<file path="src/rtl/ball_mover_if.sv">
// Handshake bundle between the playfield controller and ball_mover.
// The slave side is the mover itself; the master side drives frame/serve/collision inputs.
interface ball_mover_if;
  logic       frame_tick;
  logic       serve;
  logic       collide_l;
  logic       collide_r;
  logic [9:0] deflect;
  logic [9:0] ball_x;
  logic [9:0] ball_y;
  logic       in_play;
  logic       goal_l;
  logic       goal_r;

  modport master (
    output frame_tick, serve, collide_l, collide_r, deflect,
    input  ball_x, ball_y, in_play, goal_l, goal_r
  );

  modport slave (
    input  frame_tick, serve, collide_l, collide_r, deflect,
    output ball_x, ball_y, in_play, goal_l, goal_r
  );
endinterface

</file>
<file path="src/rtl/ball_mover.sv">
// Ball position/velocity owner: per-frame motion, wall bounces, paddle returns, goals, serve/hold.
// Optional macro BALL_SPEEDUP_EN: each accepted paddle hit bumps horizontal speed up to MAX_DX.
module ball_mover #(
  parameter int FIELD_W     = 640,
  parameter int FIELD_H     = 480,
  parameter int BALL_SIZE   = 8,
  parameter int XSPEED      = 4,
  parameter int DEFL_SHIFT  = 2,
  parameter int MAX_DY      = 8,
  parameter int MAX_DX      = 8,
  parameter int HOLD_FRAMES = 60
) (
  input logic        clk,
  input logic        reset_n,
  ball_mover_if.slave bus
);
  localparam logic [1:0] S_IDLE   = 2'd0;
  localparam logic [1:0] S_PLAY   = 2'd1;
  localparam logic [1:0] S_SCORED = 2'd2;

  localparam logic DIR_R = 1'b0;
  localparam logic DIR_L = 1'b1;

  localparam int X_LIM    = FIELD_W - BALL_SIZE;
  localparam int Y_LIM    = FIELD_H - BALL_SIZE;
  // dx register is sized for whichever of serve speed and ceiling is larger
  localparam int DX_CEIL  = (MAX_DX > XSPEED) ? MAX_DX : XSPEED;
  localparam int DX_W     = $clog2(DX_CEIL + 1);
  localparam int DY_W     = $clog2(MAX_DY + 1);
  localparam int HOLD_W   = $clog2(HOLD_FRAMES + 1);

  localparam logic        [9:0]        X_MAX   = 10'(X_LIM);
  localparam logic        [9:0]        Y_MAX   = 10'(Y_LIM);
  localparam logic        [9:0]        X_CTR   = 10'(X_LIM / 2);
  localparam logic        [9:0]        Y_CTR   = 10'(Y_LIM / 2);
  localparam logic signed [10:0]       X_MAX_S = 11'(X_LIM);
  localparam logic signed [10:0]       Y_MAX_S = 11'(Y_LIM);
  localparam logic        [DX_W-1:0]   DX_SRV  = DX_W'(XSPEED);
  localparam logic        [DY_W-1:0]   DY_CAP  = DY_W'(MAX_DY);
  localparam logic        [8:0]        DY_CAP9 = 9'(MAX_DY);
  localparam logic        [HOLD_W-1:0] HOLD_LAST = HOLD_W'(HOLD_FRAMES - 1);

  logic [1:0]        state, state_n;
  logic              dx_dir, dir_n, dir_v;
  logic [DX_W-1:0]   dx, dx_n, dx_v;
  logic [DY_W-1:0]   dy, dy_n, dy_v, dy_hit;
  logic              dy_up, up_n, up_v;
  logic [9:0]        x_q, x_n, y_q, y_n;
  logic [HOLD_W-1:0] hold_cnt, hold_n;
  logic              gl_q, gl_n, gr_q, gr_n, in_play_q;
  logic              cl_q, cr_q;
  logic              hit_l, hit_r, hit;
  logic [8:0]        defl_mag;
  logic signed [10:0] dx_s, dy_s, nx, ny;

  // Rising-edge capture, gated by travel direction so a ball still inside
  // the paddle cannot be returned twice.
  assign hit_l = bus.collide_l & ~cl_q & (state == S_PLAY) & (dx_dir == DIR_L);
  assign hit_r = bus.collide_r & ~cr_q & (state == S_PLAY) & (dx_dir == DIR_R);
  assign hit   = hit_l | hit_r;

  assign defl_mag = bus.deflect[8:0] >> DEFL_SHIFT;
  assign dy_hit   = (defl_mag > DY_CAP9) ? DY_CAP : defl_mag[DY_W-1:0];

  // Velocity after any same-cycle hit; the motion step below uses it directly.
  assign dir_v = hit ? ~dx_dir : dx_dir;
  assign dy_v  = hit ? dy_hit : dy;
  assign up_v  = hit ? bus.deflect[9] : dy_up;
`ifdef BALL_SPEEDUP_EN
  assign dx_v  = !hit ? dx : ((dx >= DX_W'(MAX_DX)) ? DX_W'(MAX_DX) : dx + 1'b1);
`else
  assign dx_v  = dx;
`endif

  assign dx_s = 11'(dx_v);
  assign dy_s = 11'(dy_v);
  assign nx   = (dir_v == DIR_L) ? $signed({1'b0, x_q}) - dx_s : $signed({1'b0, x_q}) + dx_s;
  assign ny   = up_v ? $signed({1'b0, y_q}) - dy_s : $signed({1'b0, y_q}) + dy_s;

  always_comb begin
    state_n = state;
    dir_n   = dx_dir;
    dx_n    = dx;
    dy_n    = dy;
    up_n    = dy_up;
    x_n     = x_q;
    y_n     = y_q;
    hold_n  = hold_cnt;
    gl_n    = 1'b0;
    gr_n    = 1'b0;
    case (state)
      S_IDLE: begin
        if (bus.serve) begin
          state_n = S_PLAY;
          dx_n    = DX_SRV;
          dy_n    = '0;
        end
      end
      S_PLAY: begin
        dir_n = dir_v;
        dx_n  = dx_v;
        dy_n  = dy_v;
        up_n  = up_v;
        if (bus.frame_tick) begin
          if (ny < 0) begin
            y_n  = '0;
            up_n = 1'b0;
          end else if (ny > Y_MAX_S) begin
            y_n  = Y_MAX;
            up_n = 1'b1;
          end else begin
            y_n  = ny[9:0];
          end
          // A miss sends the next serve toward the player who conceded.
          if (nx <= 0) begin
            x_n     = '0;
            gr_n    = 1'b1;
            state_n = S_SCORED;
            dir_n   = DIR_L;
            hold_n  = '0;
          end else if (nx >= X_MAX_S) begin
            x_n     = X_MAX;
            gl_n    = 1'b1;
            state_n = S_SCORED;
            dir_n   = DIR_R;
            hold_n  = '0;
          end else begin
            x_n     = nx[9:0];
          end
        end
      end
      S_SCORED: begin
        if (bus.frame_tick) begin
          if (hold_cnt == HOLD_LAST) begin
            state_n = S_IDLE;
            x_n     = X_CTR;
            y_n     = Y_CTR;
          end else begin
            hold_n  = hold_cnt + 1'b1;
          end
        end
      end
      default: state_n = S_IDLE;
    endcase
  end

  always_ff @(posedge clk) begin
    if (!reset_n) begin
      state     <= S_IDLE;
      dx_dir    <= DIR_R;
      dx        <= DX_SRV;
      dy        <= '0;
      dy_up     <= 1'b0;
      x_q       <= X_CTR;
      y_q       <= Y_CTR;
      hold_cnt  <= '0;
      gl_q      <= 1'b0;
      gr_q      <= 1'b0;
      in_play_q <= 1'b0;
      cl_q      <= 1'b0;
      cr_q      <= 1'b0;
    end else begin
      state     <= state_n;
      dx_dir    <= dir_n;
      dx        <= dx_n;
      dy        <= dy_n;
      dy_up     <= up_n;
      x_q       <= x_n;
      y_q       <= y_n;
      hold_cnt  <= hold_n;
      gl_q      <= gl_n;
      gr_q      <= gr_n;
      in_play_q <= (state_n == S_PLAY);
      cl_q      <= bus.collide_l;
      cr_q      <= bus.collide_r;
    end
  end

  assign bus.ball_x  = x_q;
  assign bus.ball_y  = y_q;
  assign bus.in_play = in_play_q;
  assign bus.goal_l  = gl_q;
  assign bus.goal_r  = gr_q;
endmodule

</file>
<file path="src/flat_wrapper.sv">
// flat-port wrapper written by rule: the top's interface ports become plain ports
module ball_mover_flat 
#(
  parameter int FIELD_W     = 640,
  parameter int FIELD_H     = 480,
  parameter int BALL_SIZE   = 8,
  parameter int XSPEED      = 4,
  parameter int DEFL_SHIFT  = 2,
  parameter int MAX_DY      = 8,
  parameter int MAX_DX      = 8,
  parameter int HOLD_FRAMES = 60
)
  (clk, reset_n, bus_frame_tick, bus_serve, bus_collide_l, bus_collide_r, bus_deflect, bus_ball_x, bus_ball_y, bus_in_play, bus_goal_l, bus_goal_r);
  ball_mover_if bus_i ();
  input logic clk;
  input logic reset_n;
  input wire logic [$bits(bus_i.frame_tick)-1:0] bus_frame_tick;
  input wire logic [$bits(bus_i.serve)-1:0] bus_serve;
  input wire logic [$bits(bus_i.collide_l)-1:0] bus_collide_l;
  input wire logic [$bits(bus_i.collide_r)-1:0] bus_collide_r;
  input wire logic [$bits(bus_i.deflect)-1:0] bus_deflect;
  output wire logic [$bits(bus_i.ball_x)-1:0] bus_ball_x;
  output wire logic [$bits(bus_i.ball_y)-1:0] bus_ball_y;
  output wire logic [$bits(bus_i.in_play)-1:0] bus_in_play;
  output wire logic [$bits(bus_i.goal_l)-1:0] bus_goal_l;
  output wire logic [$bits(bus_i.goal_r)-1:0] bus_goal_r;
  assign bus_i.frame_tick = bus_frame_tick;
  assign bus_i.serve = bus_serve;
  assign bus_i.collide_l = bus_collide_l;
  assign bus_i.collide_r = bus_collide_r;
  assign bus_i.deflect = bus_deflect;
  assign bus_ball_x = bus_i.ball_x;
  assign bus_ball_y = bus_i.ball_y;
  assign bus_in_play = bus_i.in_play;
  assign bus_goal_l = bus_i.goal_l;
  assign bus_goal_r = bus_i.goal_r;
  ball_mover #(.FIELD_W(FIELD_W), .FIELD_H(FIELD_H), .BALL_SIZE(BALL_SIZE), .XSPEED(XSPEED), .DEFL_SHIFT(DEFL_SHIFT), .MAX_DY(MAX_DY), .MAX_DX(MAX_DX), .HOLD_FRAMES(HOLD_FRAMES)) u_core (.clk(clk), .reset_n(reset_n), .bus(bus_i));
endmodule
</file>
<file path="config.mk">
export PLATFORM = asap7
export DESIGN_NAME = ball_mover_flat
export DESIGN_NICKNAME = d
export VERILOG_FILES = /design/src/rtl/ball_mover_if.sv /design/src/rtl/ball_mover.sv /design/src/flat_wrapper.sv
export SDC_FILE = /design/constraint.sdc
export NUM_CORES = 1
export LEC_CHECK = 0
export ABC_AREA = 1
export BUFFER_PORTS_ARGS = -buffer_cell BUFx2_ASAP7_75t_R
export CAP_MARGIN = 40
export CORE_ASPECT_RATIO = 0.5
export CORE_UTILIZATION = 54
export CORNER = TC
export CTS_BUF_LIST = BUFx4_ASAP7_75t_R BUFx8_ASAP7_75t_R BUFx16f_ASAP7_75t_R
export CTS_CLUSTER_SIZE = 14
export DETAILED_ROUTE_END_ITERATION = 8
export PLACE_DENSITY = 0.76
export SYNTH_ARGS = -nofsm -noshare
export SYNTH_HDL_FRONTEND = slang
export SYNTH_SLANG_ARGS = --single-unit
</file>
<file path="constraint.sdc">
# times in ps, capacitances in fF
create_clock -name clk -period 800 [get_ports clk]
set_input_delay 200 -clock clk [delete_from_list [all_inputs] [get_ports clk]]
set_output_delay 200 -clock clk [all_outputs]
set_load 2 [all_outputs]
</file>
# Word level (Yosys, flattened, before mapping)
# Cells that the tools add are included.
[classes]
addsub = 5
shift = 0
div_mod_pow = 0
multipliers = 0
muxes = 41
order_cmp = 5
n_bitwise = 13
n_reduce_logical = 8
eq_ne = 10
[op_table]
columns = ["op", "n"]
rows = [
  ["$mux 10", 10],
  ["$pmux 10 s2", 2],
  ["$mux 6", 5],
  ["$mux 11", 2],
  ["$mux 2", 6],
  ["$mux 4", 3],
  ["$pmux 6 s2", 1],
  ["$add 10x3->11 const B", 1],
  ["$add 10x4->11", 1],
  ["$ge 11x11->1 const B", 1],
  ["$gt 11x10->1 const B", 1],
  ["$le 11x1->1 const B", 1],
  ["$lt 11x1->1 const B", 1],
  ["$sub 10x3->11 const B", 1],
  ["$sub 10x4->11", 1],
  ["$mux 1", 10],
  ["$ne 2x2->1 const B", 4],
  ["$pmux 4 s2", 1],
  ["$gt 7x4->1 const B", 1],
  ["$add 6x1->6 const B", 1],
  ["$and 1x1->1", 6],
  ["$eq 6x6->1 const B", 1],
  ["$not 1->1", 6],
  ["$pmux 2 s3", 1],
  ["12 further kinds", 14],
]
[word_totals]
mem_bits_rw = 0
latchBits = 0
elab_cells = 94
regBits = 39
memories = 0
in_bits = 16
romBits = 0

# Depth between registers and ports, before layout
# Gate-level depths: netlist of run 1.
[depth]
word_depth = 13
ltp_mapped = 28
depth_no_buf = 27

# Least setup slack after synthesis of run 1
# OpenSTA, ideal clock, no wires.
[synth_path]
kind = "input to register"
start = "input port bus_collide_r"
end = "register u_core.hold_cnt[5]"
path_slack_ps = -37.0
arrival_time_ps = 819.2
required_time_ps = 782.2
n_path_buf = 1
cell_stages = 24
cell_sequence = "NAND3x1 -> NOR2x1 -> OA21x2 -> BUFx3 -> INVx1 -> FAx1 -> MAJx2 -> FAx1 -> FAx1 -> INVx1 -> FAx1 -> XOR2x2 -> INVx1 -> XOR2x2 -> INVx1 -> OR3x1 -> NOR2x1 -> NOR2x1 -> AND2x2 -> NOR2x1 -> NAND2x1 -> NOR2x1 -> AND3x1 -> OA21x2"
[synth_between]
elab_chain_len = 10
[synth_lines]
columns = ["element", "line", "text"]
rows = [
  ["from (decl)", "flat_wrapper.sv:20", "input wire logic [$bits(bus_i.collide_r)-1:0] bus_collide_r;"],
  ["$and 1x1->1 (*) (3 in series)", "ball_mover.sv:59", "assign hit_r = bus.collide_r & ~cr_q & (state == S_PLAY) & (dx_dir == DIR_R);"],
  ["$or 1x1->1 (*)", "ball_mover.sv:60", "assign hit = hit_l | hit_r;"],
  ["$mux 1 (*)", "ball_mover.sv:66", "assign dir_v = hit ? ~dx_dir : dx_dir;"],
  ["$mux 11 (*)", "ball_mover.sv:77", "assign nx = (dir_v == DIR_L) ? $signed({1'b0, x_q}) - dx_s : $signed({1'b0, x_q}) + dx_s;"],
  ["$le 11x1->1", "ball_mover.sv:115", "if (nx <= 0) begin"],
  ["$mux 6", "ball_mover.sv:115", ""],
  ["$mux 6", "ball_mover.sv:104", "if (bus.frame_tick) begin"],
  ["$pmux 6 s2", "ball_mover.sv:91", "case (state)"],
  ["to (signal assigned)", "ball_mover.sv:170", "hold_cnt <= hold_n;"],
  ["to (decl)", "ball_mover.sv:49", "logic [HOLD_W-1:0] hold_cnt, hold_n;"],
]
# Every way passes the cells marked *; elsewhere a longest branch is shown, timed or not. The select of a mux whose other input is x is not followed.
# A chain may end at the register's enable or synchronous reset.

# Worst setup path after layout of run 1
[layout_path]
start = "input port bus_collide_l"
end = "register u_core.hold_cnt[4]"
[layout_between]
elab_chain_len = 10
[layout_lines]
columns = ["element", "line", "text"]
rows = [
  ["from (decl)", "flat_wrapper.sv:19", "input wire logic [$bits(bus_i.collide_l)-1:0] bus_collide_l;"],
  ["$and 1x1->1 (*) (3 in series)", "ball_mover.sv:58", "assign hit_l = bus.collide_l & ~cl_q & (state == S_PLAY) & (dx_dir == DIR_L);"],
  ["$or 1x1->1 (*)", "ball_mover.sv:60", ""],
  ["$mux 1 (*)", "ball_mover.sv:66", ""],
  ["$mux 11 (*)", "ball_mover.sv:77", ""],
  ["$le 11x1->1", "ball_mover.sv:115", ""],
  ["$mux 6", "ball_mover.sv:115", ""],
  ["$mux 6", "ball_mover.sv:104", ""],
  ["$pmux 6 s2", "ball_mover.sv:91", ""],
]
# Marks and branches as above.

==> results of run 1 <==
[kinds of logic (layout without fill, tap and decap cells)]
logic type,Yosys count,in the layout,share of synthesized area (%)
other cells,1,3,0.0972
buf+inv,78,116,8.91
fa+ha+maj,7,7,3.01
xor+xnor,15,15,5.41
simple gates,140,140,31.2
flops,35,35,22.7
compound gates,120,120,28.6
[placed cells by master, fill, tap and decap left out, drive strengths merged]
| cell type | synthesis | final |
|---|---|---|
| NAND2 | 48 | 48 |
| FA | 6 | 6 |
| OA211 | 2 | 2 |
| NOR3 | 3 | 3 |
| OA22 | 1 | 1 |
| INV | 66 | 67 |
| OR4 | 1 | 1 |
| NOR2 | 41 | 41 |
| XOR2 | 14 | 14 |
| BUF | 12 | 49 |
| OR2 | 1 | 1 |
| OAI21 | 30 | 30 |
| AOI21 | 32 | 32 |
| NAND3 | 11 | 11 |
| MAJ | 1 | 1 |
| OAI22 | 1 | 1 |
| OR3 | 7 | 7 |
| TIELO | 1 | 3 |
| AO21 | 31 | 31 |
| XNOR2 | 1 | 1 |
| OA21 | 19 | 19 |
| AND2 | 18 | 18 |
| AO32 | 4 | 4 |
| AND3 | 10 | 10 |
| DFFHQN | 35 | 35 |
[worst max-delay path by stage]
stage / start / end / cells past startpoint
6_report: bus_collide_l / u_core.hold_cnt[4] / 24
5_1_grt: bus_collide_l / u_core.hold_cnt[4] / 24
3_3_place_gp: bus_collide_r / u_core.hold_cnt[4] / 25
3_5_place_dp: bus_collide_l / u_core.hold_cnt[5] / 24
4_1_cts: bus_collide_l / u_core.hold_cnt[4] / 24
2_1_floorplan: bus_collide_l / u_core.hold_cnt[5] / 25
[critical path, stage by stage]
cell	delay, ps
BUFx2	20
NAND3x1	22
NOR2x1	13
INVx1	9
OA21x2	29
FAx1	27
FAx1	38
MAJx2	37
FAx1	25
FAx1	34
INVx1	25
FAx1	62
INVx1	19
OA211x2	39
OR3x1	32
NOR2x1	15
NOR2x1	17
AND2x2	27
NOR2x2	15
AND2x2	27
NOR2x1	14
INVx1	18
AOI21x1	11
OA21x2	19
[metal layers]
layer,GRT usage [%],wire length [microns],vias to the layer above
M1,-,-,1335
M2,18.6,335,1732
M3,17.6,392,150
M4,2.26,70,29
M5,1.51,22,0
M6,0,0,0
M7,0,0,-
[power groups by stage]
stage	Sequential (mW)	Combinational (mW)	Clock, mW
after global placement	0.0719	0.214	0
final	0.0699	0.216	0.0330
after detailed placement	0.0722	0.216	0
after global routing	0.0703	0.227	0.0348
after CTS	0.0699	0.217	0.0332
after floorplan	0.0701	0.191	0
[cell type report]
class                   instances  share of cell area, %
well taps                      46                   2.70
repair buffers                 43                   6.60
clock buffers                   6                   1.38
flip-flops and latches         35                   20.5
inverters                      66                   6.16
clock inverters                 1                  0.117
multi-input cells             282                   62.3
tie cells                       3                  0.264
[sequential cells by signal, summed over array words and instances (netlist names)]
name / count
u_core.bus.ball_x: 8
u_core.bus.ball_y: 9
u_core.bus.goal_l: 1
u_core.bus.goal_r: 1
u_core.cl_q: 1
u_core.cr_q: 1
u_core.dx_dir: 1
u_core.dy: 4
u_core.dy_up: 1
u_core.hold_cnt: 6
u_core.state: 2
[metrics by stage]
step	utilization [%]	instances	instance area (sq um)	setup slack (ps)	power, mW
final	62.3	482	49.7	53.6	0.319
after global routing	62.3	482	49.7	35.6	0.332
after CTS	62.3	482	49.7	56.9	0.320
after detailed placement	61.4	475	49.0	0.765	0.288
after global placement	61.4	475	49.0	10.1	0.286
after floorplan	-	398	45.4	2.91	0.261
==> out/qor.csv, run 1 <==
stage,metric,value,unit
pwr,power share of the combinational group,67.8,%
floorplanning,IO Pins,39,
clock_tree,clk buf depth,2,
route,Post-Route WL,821,microns
clock_tree,Hold Buf Count CTS,0,
cells_and_area,footprint of the multi-input gates,31.0,sq um
floorplanning,Die W,14.9,microns
clock_tree,CTS tree,built,
cells_and_area,Filler cells,425,
yosys,leading area contributor after synthesis,DFFHQNx1,
clock_tree,Root Buffer,BUFx4,
clock_tree,worst skew pair latency,56,ps
clock_tree,setup bufs post-CTS,0,
timing,Fin. Hold Viols,0,
floorplanning,Core Area,79.8,sq um
route,number of remaining DRC errors,0,
grt,vias in the first global route,3227,
timing,Tightest Pin Transition,157,ps
yosys,Yosys Warn Count,1,
yosys,Synth cell types,35,
route,Vias/cell,6.73,
critical_path,CP Launch Type,input pin,
yosys,cell count after synthesis,396,
timing,Slew Limit Fails,0,
floorplanning,Core Rows,23,
grt,gr usage total,8.31,%
timing,fmax,1340,MHz
pwr,Internal,172,uW
floorplanning,Initial Util,56.4,%
clock_tree,H-tree levels,2,
pwr,switching share of power,46.2,%
critical_path,reg2reg path depth,25,
pwr,Worst VDD drop,2.59,mV
yosys,Synth Area per Inst,0.114,sq um
placement,gpl congestion,0.535,
yosys,top_reg_cell synth,DFFHQNx1,
timing,Max transition margin,51.0,%
run,max_cap viols,0,
yosys,Synth area leaders,"DFFHQNx1 (23%), NAND2x1 (8.4%), AOI21x1 (8.3%), OAI21x1 (7.8%), NOR2x1 (7.2%)",
cells_and_area,Syn-to-layout area delta,10.6,%
placement,HPWL Detailed,690,microns
cells_and_area,Register Area,10.2,sq um
min_path,HP Class,register to register,
timing,unrepaired setup endpoints after global routing,no,
cells_and_area,share of layout cells above drive strength 1,28.7,%
yosys,"count leader, synth",INVx1,
grt,gr ovfl total,0,
timing,final period utilization,93.3,%
grt,largest net degree at the start of global routing,22,
min_path,hold_sp,u_core.hold_cnt[3],
critical_path,Critical Path End Type,register,
pwr,clock share of power,10.3,%
timing,Setup TNS Final,0,ps
critical_path,Reg2Reg Capture Point,u_core.hold_cnt[4],
route,routed wire length per instance,1.70,microns
critical_path,"Arr. time, crit path",797,ps
yosys,register area share after synthesis,22.7,%
clock_tree,post-cts resize count,0,
timing,Setup Skew,4.30,ps
pwr,Flop pwr share,21.9,%
critical_path,"reg-to-reg slack, setup",89,ps
pwr,Pwr per Cell Area,6420,nW/um^2
clock_tree,CTS sink cnt,35,
critical_path,Setup CP Type,input pin to register,
route,DRT Pass-1 Iters,4,
floorplanning,die area,126,sq um
timing,# setup viols final,0,
status,run status,completed,
clock_tree,"Clk pin slew, worst setup/hold paths",21,ps
timing,post-layout minimum cycle time,746,ps
floorplanning,Die Span Y,8.45,microns
placement,IO buf count,33,
yosys,#FFs+latches synth,35,
cells_and_area,Ant. Diodes,0,
route,Via Count,3246,
cells_and_area,layout net count,458,
yosys,"Async S/R FF share, synth",0,%
timing,worst hold slack,59.8,ps
yosys,Synth top cells by count,"INVx1 (60), NAND2x1 (43), NOR2x1 (37), DFFHQNx1 (35), AOI21x1 (32)",
route,Starting DRT DRC Count,42,
critical_path,required time of the critical path,851,ps
yosys,Synth top area share,22.7,%
route,DRT antenna net count,0,
min_path,WHS Endpoint,u_core.hold_cnt[3],
min_path,hold path cells,1,
clock_tree,clock buffer count from CTS,5,
critical_path,crit-path max FO,3,
yosys,Mapped Area,45.0,sq um
critical_path,worst flop-to-flop path startpoint,u_core.state[1],
grt,first-pass GRT wire length,1.39,mm
pwr,leakage dissipation,44.5,nW
pwr,Switch Pwr,148,uW
No activity file was read; power rests on OpenSTA's default activity.
==> run 2: changes to the inputs <==
--- a/config.mk
+++ b/config.mk
@@ -5,7 +5,6 @@
 export SDC_FILE = /design/constraint.sdc
 export NUM_CORES = 1
 export LEC_CHECK = 0
-export ABC_AREA = 1
 export BUFFER_PORTS_ARGS = -buffer_cell BUFx2_ASAP7_75t_R
 export CAP_MARGIN = 40
 export CORE_ASPECT_RATIO = 0.5
==> out/qor.csv, run 2 <==
stage,metric,value,unit,change
status,run status,completed,,unchanged
floorplanning,Core Area,87.1,sq um,was 79.8 sq um
timing,post-layout minimum cycle time,781,ps,was 746 ps
clock_tree,CTS tree,built,,unchanged
timing,Slew Limit Fails,0,,unchanged
cells_and_area,Filler cells,505,,was 425
min_path,HP Class,register to register,,unchanged
yosys,leading area contributor after synthesis,DFFHQNx1,,unchanged
yosys,top_reg_cell synth,DFFHQNx1,,unchanged
timing,fmax,1280,MHz,was 1340 MHz
yosys,cell count after synthesis,427,,was 396
critical_path,Setup CP Type,input pin to register,,unchanged
clock_tree,H-tree levels,2,,unchanged
pwr,leakage dissipation,51.0,nW,was 44.5 nW
route,highest metal used,M5,,unchanged
critical_path,CP Launch Type,input pin,,unchanged
pwr,Worst VDD drop,2.96,mV,was 2.59 mV
floorplanning,Core Rows,24,,was 23
clock_tree,clock buffer count from CTS,5,,unchanged
yosys,#FFs+latches synth,35,,unchanged
cells_and_area,most frequent cells in the layout,"INVx1 (45), DFFHQNx1 (35), AND2x2 (33), BUFx2 (33), AO21x1 (29)",,"was INVx1 (59), NAND2x1 (42), NOR2x1 (36), DFFHQNx1 (35), BUFx2 (33)"
critical_path,most numerous cell on the critical path,FAx1,,unchanged
route,routed wire length per instance,2.06,microns,was 1.70 microns
cells_and_area,utilization after layout,61.0,%,was 62.3%
cells_and_area,Ant. Diodes,0,,unchanged
run,max_cap viols,0,,unchanged
placement,HPWL Detailed,806,microns,was 690 microns
route,Post-Route WL,1.03,mm,was 821 microns
placement,gpl congestion,0.565,,was 0.535
grt,gr ovfl total,0,,unchanged
clock_tree,worst skew pair latency,56,ps,about the same
clock_tree,Root Buffer,BUFx4,,unchanged
yosys,Synth area leaders,"DFFHQNx1 (21%), AND2x2 (5.9%), AO21x1 (5.3%), NAND2x1 (5.0%), OA21x2 (4.3%)",,"was DFFHQNx1 (23%), NAND2x1 (8.4%), AOI21x1 (8.3%), OAI21x1 (7.8%), NOR2x1 (7.2%)"
grt,largest net degree at the start of global routing,30,,was 22
pwr,Pwr Total,468,uW,was 319 uW
route,Vias/cell,8.07,,was 6.73
route,wl on M2,399,microns,was 335 microns
grt,vias in the first global route,3766,,was 3227
cells_and_area,layout net count,475,,was 458
critical_path,worst-path cell chain,"BUFx2, INVx5, OR5x2, AO21x2, INVx6, FAx1, FAx1, MAJx2, FAx1, FAx1, INVx1, FAx1, XNOR2x2, OR3x1, AO21x1, OA21x2, AND3x1, OR3x1, OR3x1, OR2x2, XOR2x2, AND2x2",,"was BUFx2, NAND3x1, NOR2x1, INVx1, OA21x2, FAx1, FAx1, MAJx2, FAx1, FAx1, INVx1, FAx1, INVx1, OA211x2, OR3x1, NOR2x1, NOR2x1, AND2x2, NOR2x2, AND2x2, NOR2x1, INVx1, AOI21x1, OA21x2"
placement,IO buf count,33,,unchanged
route,DRT antenna net count,0,,unchanged
route,Starting DRT DRC Count,122,,was 42
timing,unrepaired setup endpoints after global routing,no,,unchanged
cells_and_area,footprint of the multi-input gates,34.5,sq um,was 31.0 sq um
yosys,Yosys Warn Count,1,,unchanged
floorplanning,die area,136,sq um,was 126 sq um
timing,# setup viols final,0,,unchanged
timing,final worst slack,18.5,ps,was 53.6 ps
pwr,Pwr per Cell Area,8800,nW/um^2,was 6420 nW/um^2
critical_path,Critical Path End Type,register,,unchanged
clock_tree,CTS sink cnt,35,,unchanged
yosys,Synth cell types,42,,was 35
timing,Max transition margin,65.2,%,was 51.0%
critical_path,required time of the critical path,843,ps,was 851 ps
placement,"worst slack, placed",-41.3,ps,was 0.765 ps
grt,first-pass GRT wire length,1.71,mm,was 1.39 mm
timing,Fin. Hold Viols,0,,unchanged
cells_and_area,post-route cell area,53.2,sq um,was 49.7 sq um
timing,Setup TNS Final,0,ps,unchanged
route,M3 wire len,480,microns,was 392 microns
yosys,Synth top cells by count,"INVx1 (46), DFFHQNx1 (35), AND2x2 (33), AO21x1 (30), NAND2x1 (28)",,"was INVx1 (60), NAND2x1 (43), NOR2x1 (37), DFFHQNx1 (35), AOI21x1 (32)"
floorplanning,Die Span Y,8.76,microns,was 8.45 microns
yosys,register area share after synthesis,20.7,%,was 22.7%
cells_and_area,share of layout cells above drive strength 1,35.7,%,was 28.7%
cells_and_area,Register Area,10.2,sq um,unchanged
route,Via Count,4052,,was 3246
floorplanning,Initial Util,56.6,%,was 56.4%
critical_path,CP max stage cell,XNOR2x2,,was FAx1
yosys,"count leader, synth",INVx1,,unchanged
clock_tree,Hold Buf Count CTS,0,,unchanged
timing,final period utilization,97.7,%,was 93.3%
cells_and_area,"most common cell after layout, fill and taps aside",INVx1,,unchanged
floorplanning,Die W,15.5,microns,was 14.9 microns
cells_and_area,max FFs per register,9,,unchanged
critical_path,crit-path max FO,3,,unchanged
critical_path,"Arr. time, crit path",824,ps,was 797 ps
timing,Setup Skew,4.34,ps,was 4.30 ps
route,DR WL M4,126,microns,was 70 microns
placement,placed cell area,52.2,sq um,was 49.0 sq um
grt,gr usage total,9.45,%,was 8.31%
floorplanning,IO Pins,39,,unchanged
yosys,Mapped Area,49.3,sq um,was 45.0 sq um
yosys,Synth Area per Inst,0.115,sq um,was 0.114 sq um
yosys,"Async S/R FF share, synth",0,%,unchanged
route,number of remaining DRC errors,0,,unchanged
clock_tree,"Clk pin slew, worst setup/hold paths",20,ps,was 21 ps
clock_tree,clk buf depth,2,,unchanged
critical_path,CP max stage delay,47,ps,was 62 ps
cells_and_area,Syn-to-layout area delta,7.84,%,was 10.6%
route,DRT Pass-1 Iters,4,,unchanged
yosys,Synth top area share,20.7,%,was 22.7%
timing,Tightest Pin Transition,111,ps,was 157 ps
-- run 2: layout make-up --
type,instances,share of cell area (%)
Inverter,49,4.39
Timing Repair Buffer,47,6.83
Multi-Input combinational cell,312,64.9
Tie cell,3,0.247
Tap cell,48,2.63
Clock buffer,8,1.81
Sequential cell,35,19.2
-- run 2: critical path, delay by kind of cell --
kind            cells  cell delay [ps]
compound gates      3               81
xor+xnor            2               80
fa+ha+maj           6              192
buf+inv             4               65
simple gates        7              202
-- run 2: stage by stage --
step / instances / hold slack (ps)
final: 502 / 66.9
after floorplan: 429 / 63.2
after CTS: 502 / 67.3
after detailed placement: 494 / 67.1
after global routing: 502 / 70.0
after global placement: 494 / 64.4
-- run 2: cells by family (layout without fill, tap and decap cells) --
kind of cell	Yosys count	after routing	share of synthesized area, %
XOR/XNOR	16	16	5.24
flip-flops	35	35	20.7
AND/OR/NAND/NOR	167	167	32.2
adder cells (fa/ha/maj)	8	8	3.02
AO/OA/AOI/OAI	121	121	29.1
other	1	3	0.0887
buffers and inverters	79	104	9.61
-- run 2: power by group --
| group | internal, mW | switching, mW |
|---|---|---|
| Sequential | 0.0717 | 0.0171 |
| Clock | 0.0218 | 0.0169 |
| Combinational | 0.160 | 0.180 |
| Total | 0.253 | 0.214 |
-- run 2: what timing repair did --
item / CTS / global route
gates resized for setup: 0 / 1
setup buffers: 0 / 0
setup endpoints to repair: 0 / 1
-- run 2: final timing paths --
check / slack, ps / from / depth (start not counted) / to
worst max register to register: 91 / u_core.state[1] / 21 / u_core.hold_cnt[5]
worst min register to register: 67 / u_core.hold_cnt[4] / 2 / u_core.hold_cnt[4]
worst min-delay path: 67 / u_core.hold_cnt[4] / 2 / u_core.hold_cnt[4]
worst max-delay path: 19 / bus_collide_r / 22 / u_core.hold_cnt[5]
-- run 2: layer usage --
layer	track usage, %	vias up
M1	-	1566
M2	22.8	2154
M3	18.0	298
M4	2.50	34
M5	2.34	0
M6	0	0
M7	0	-
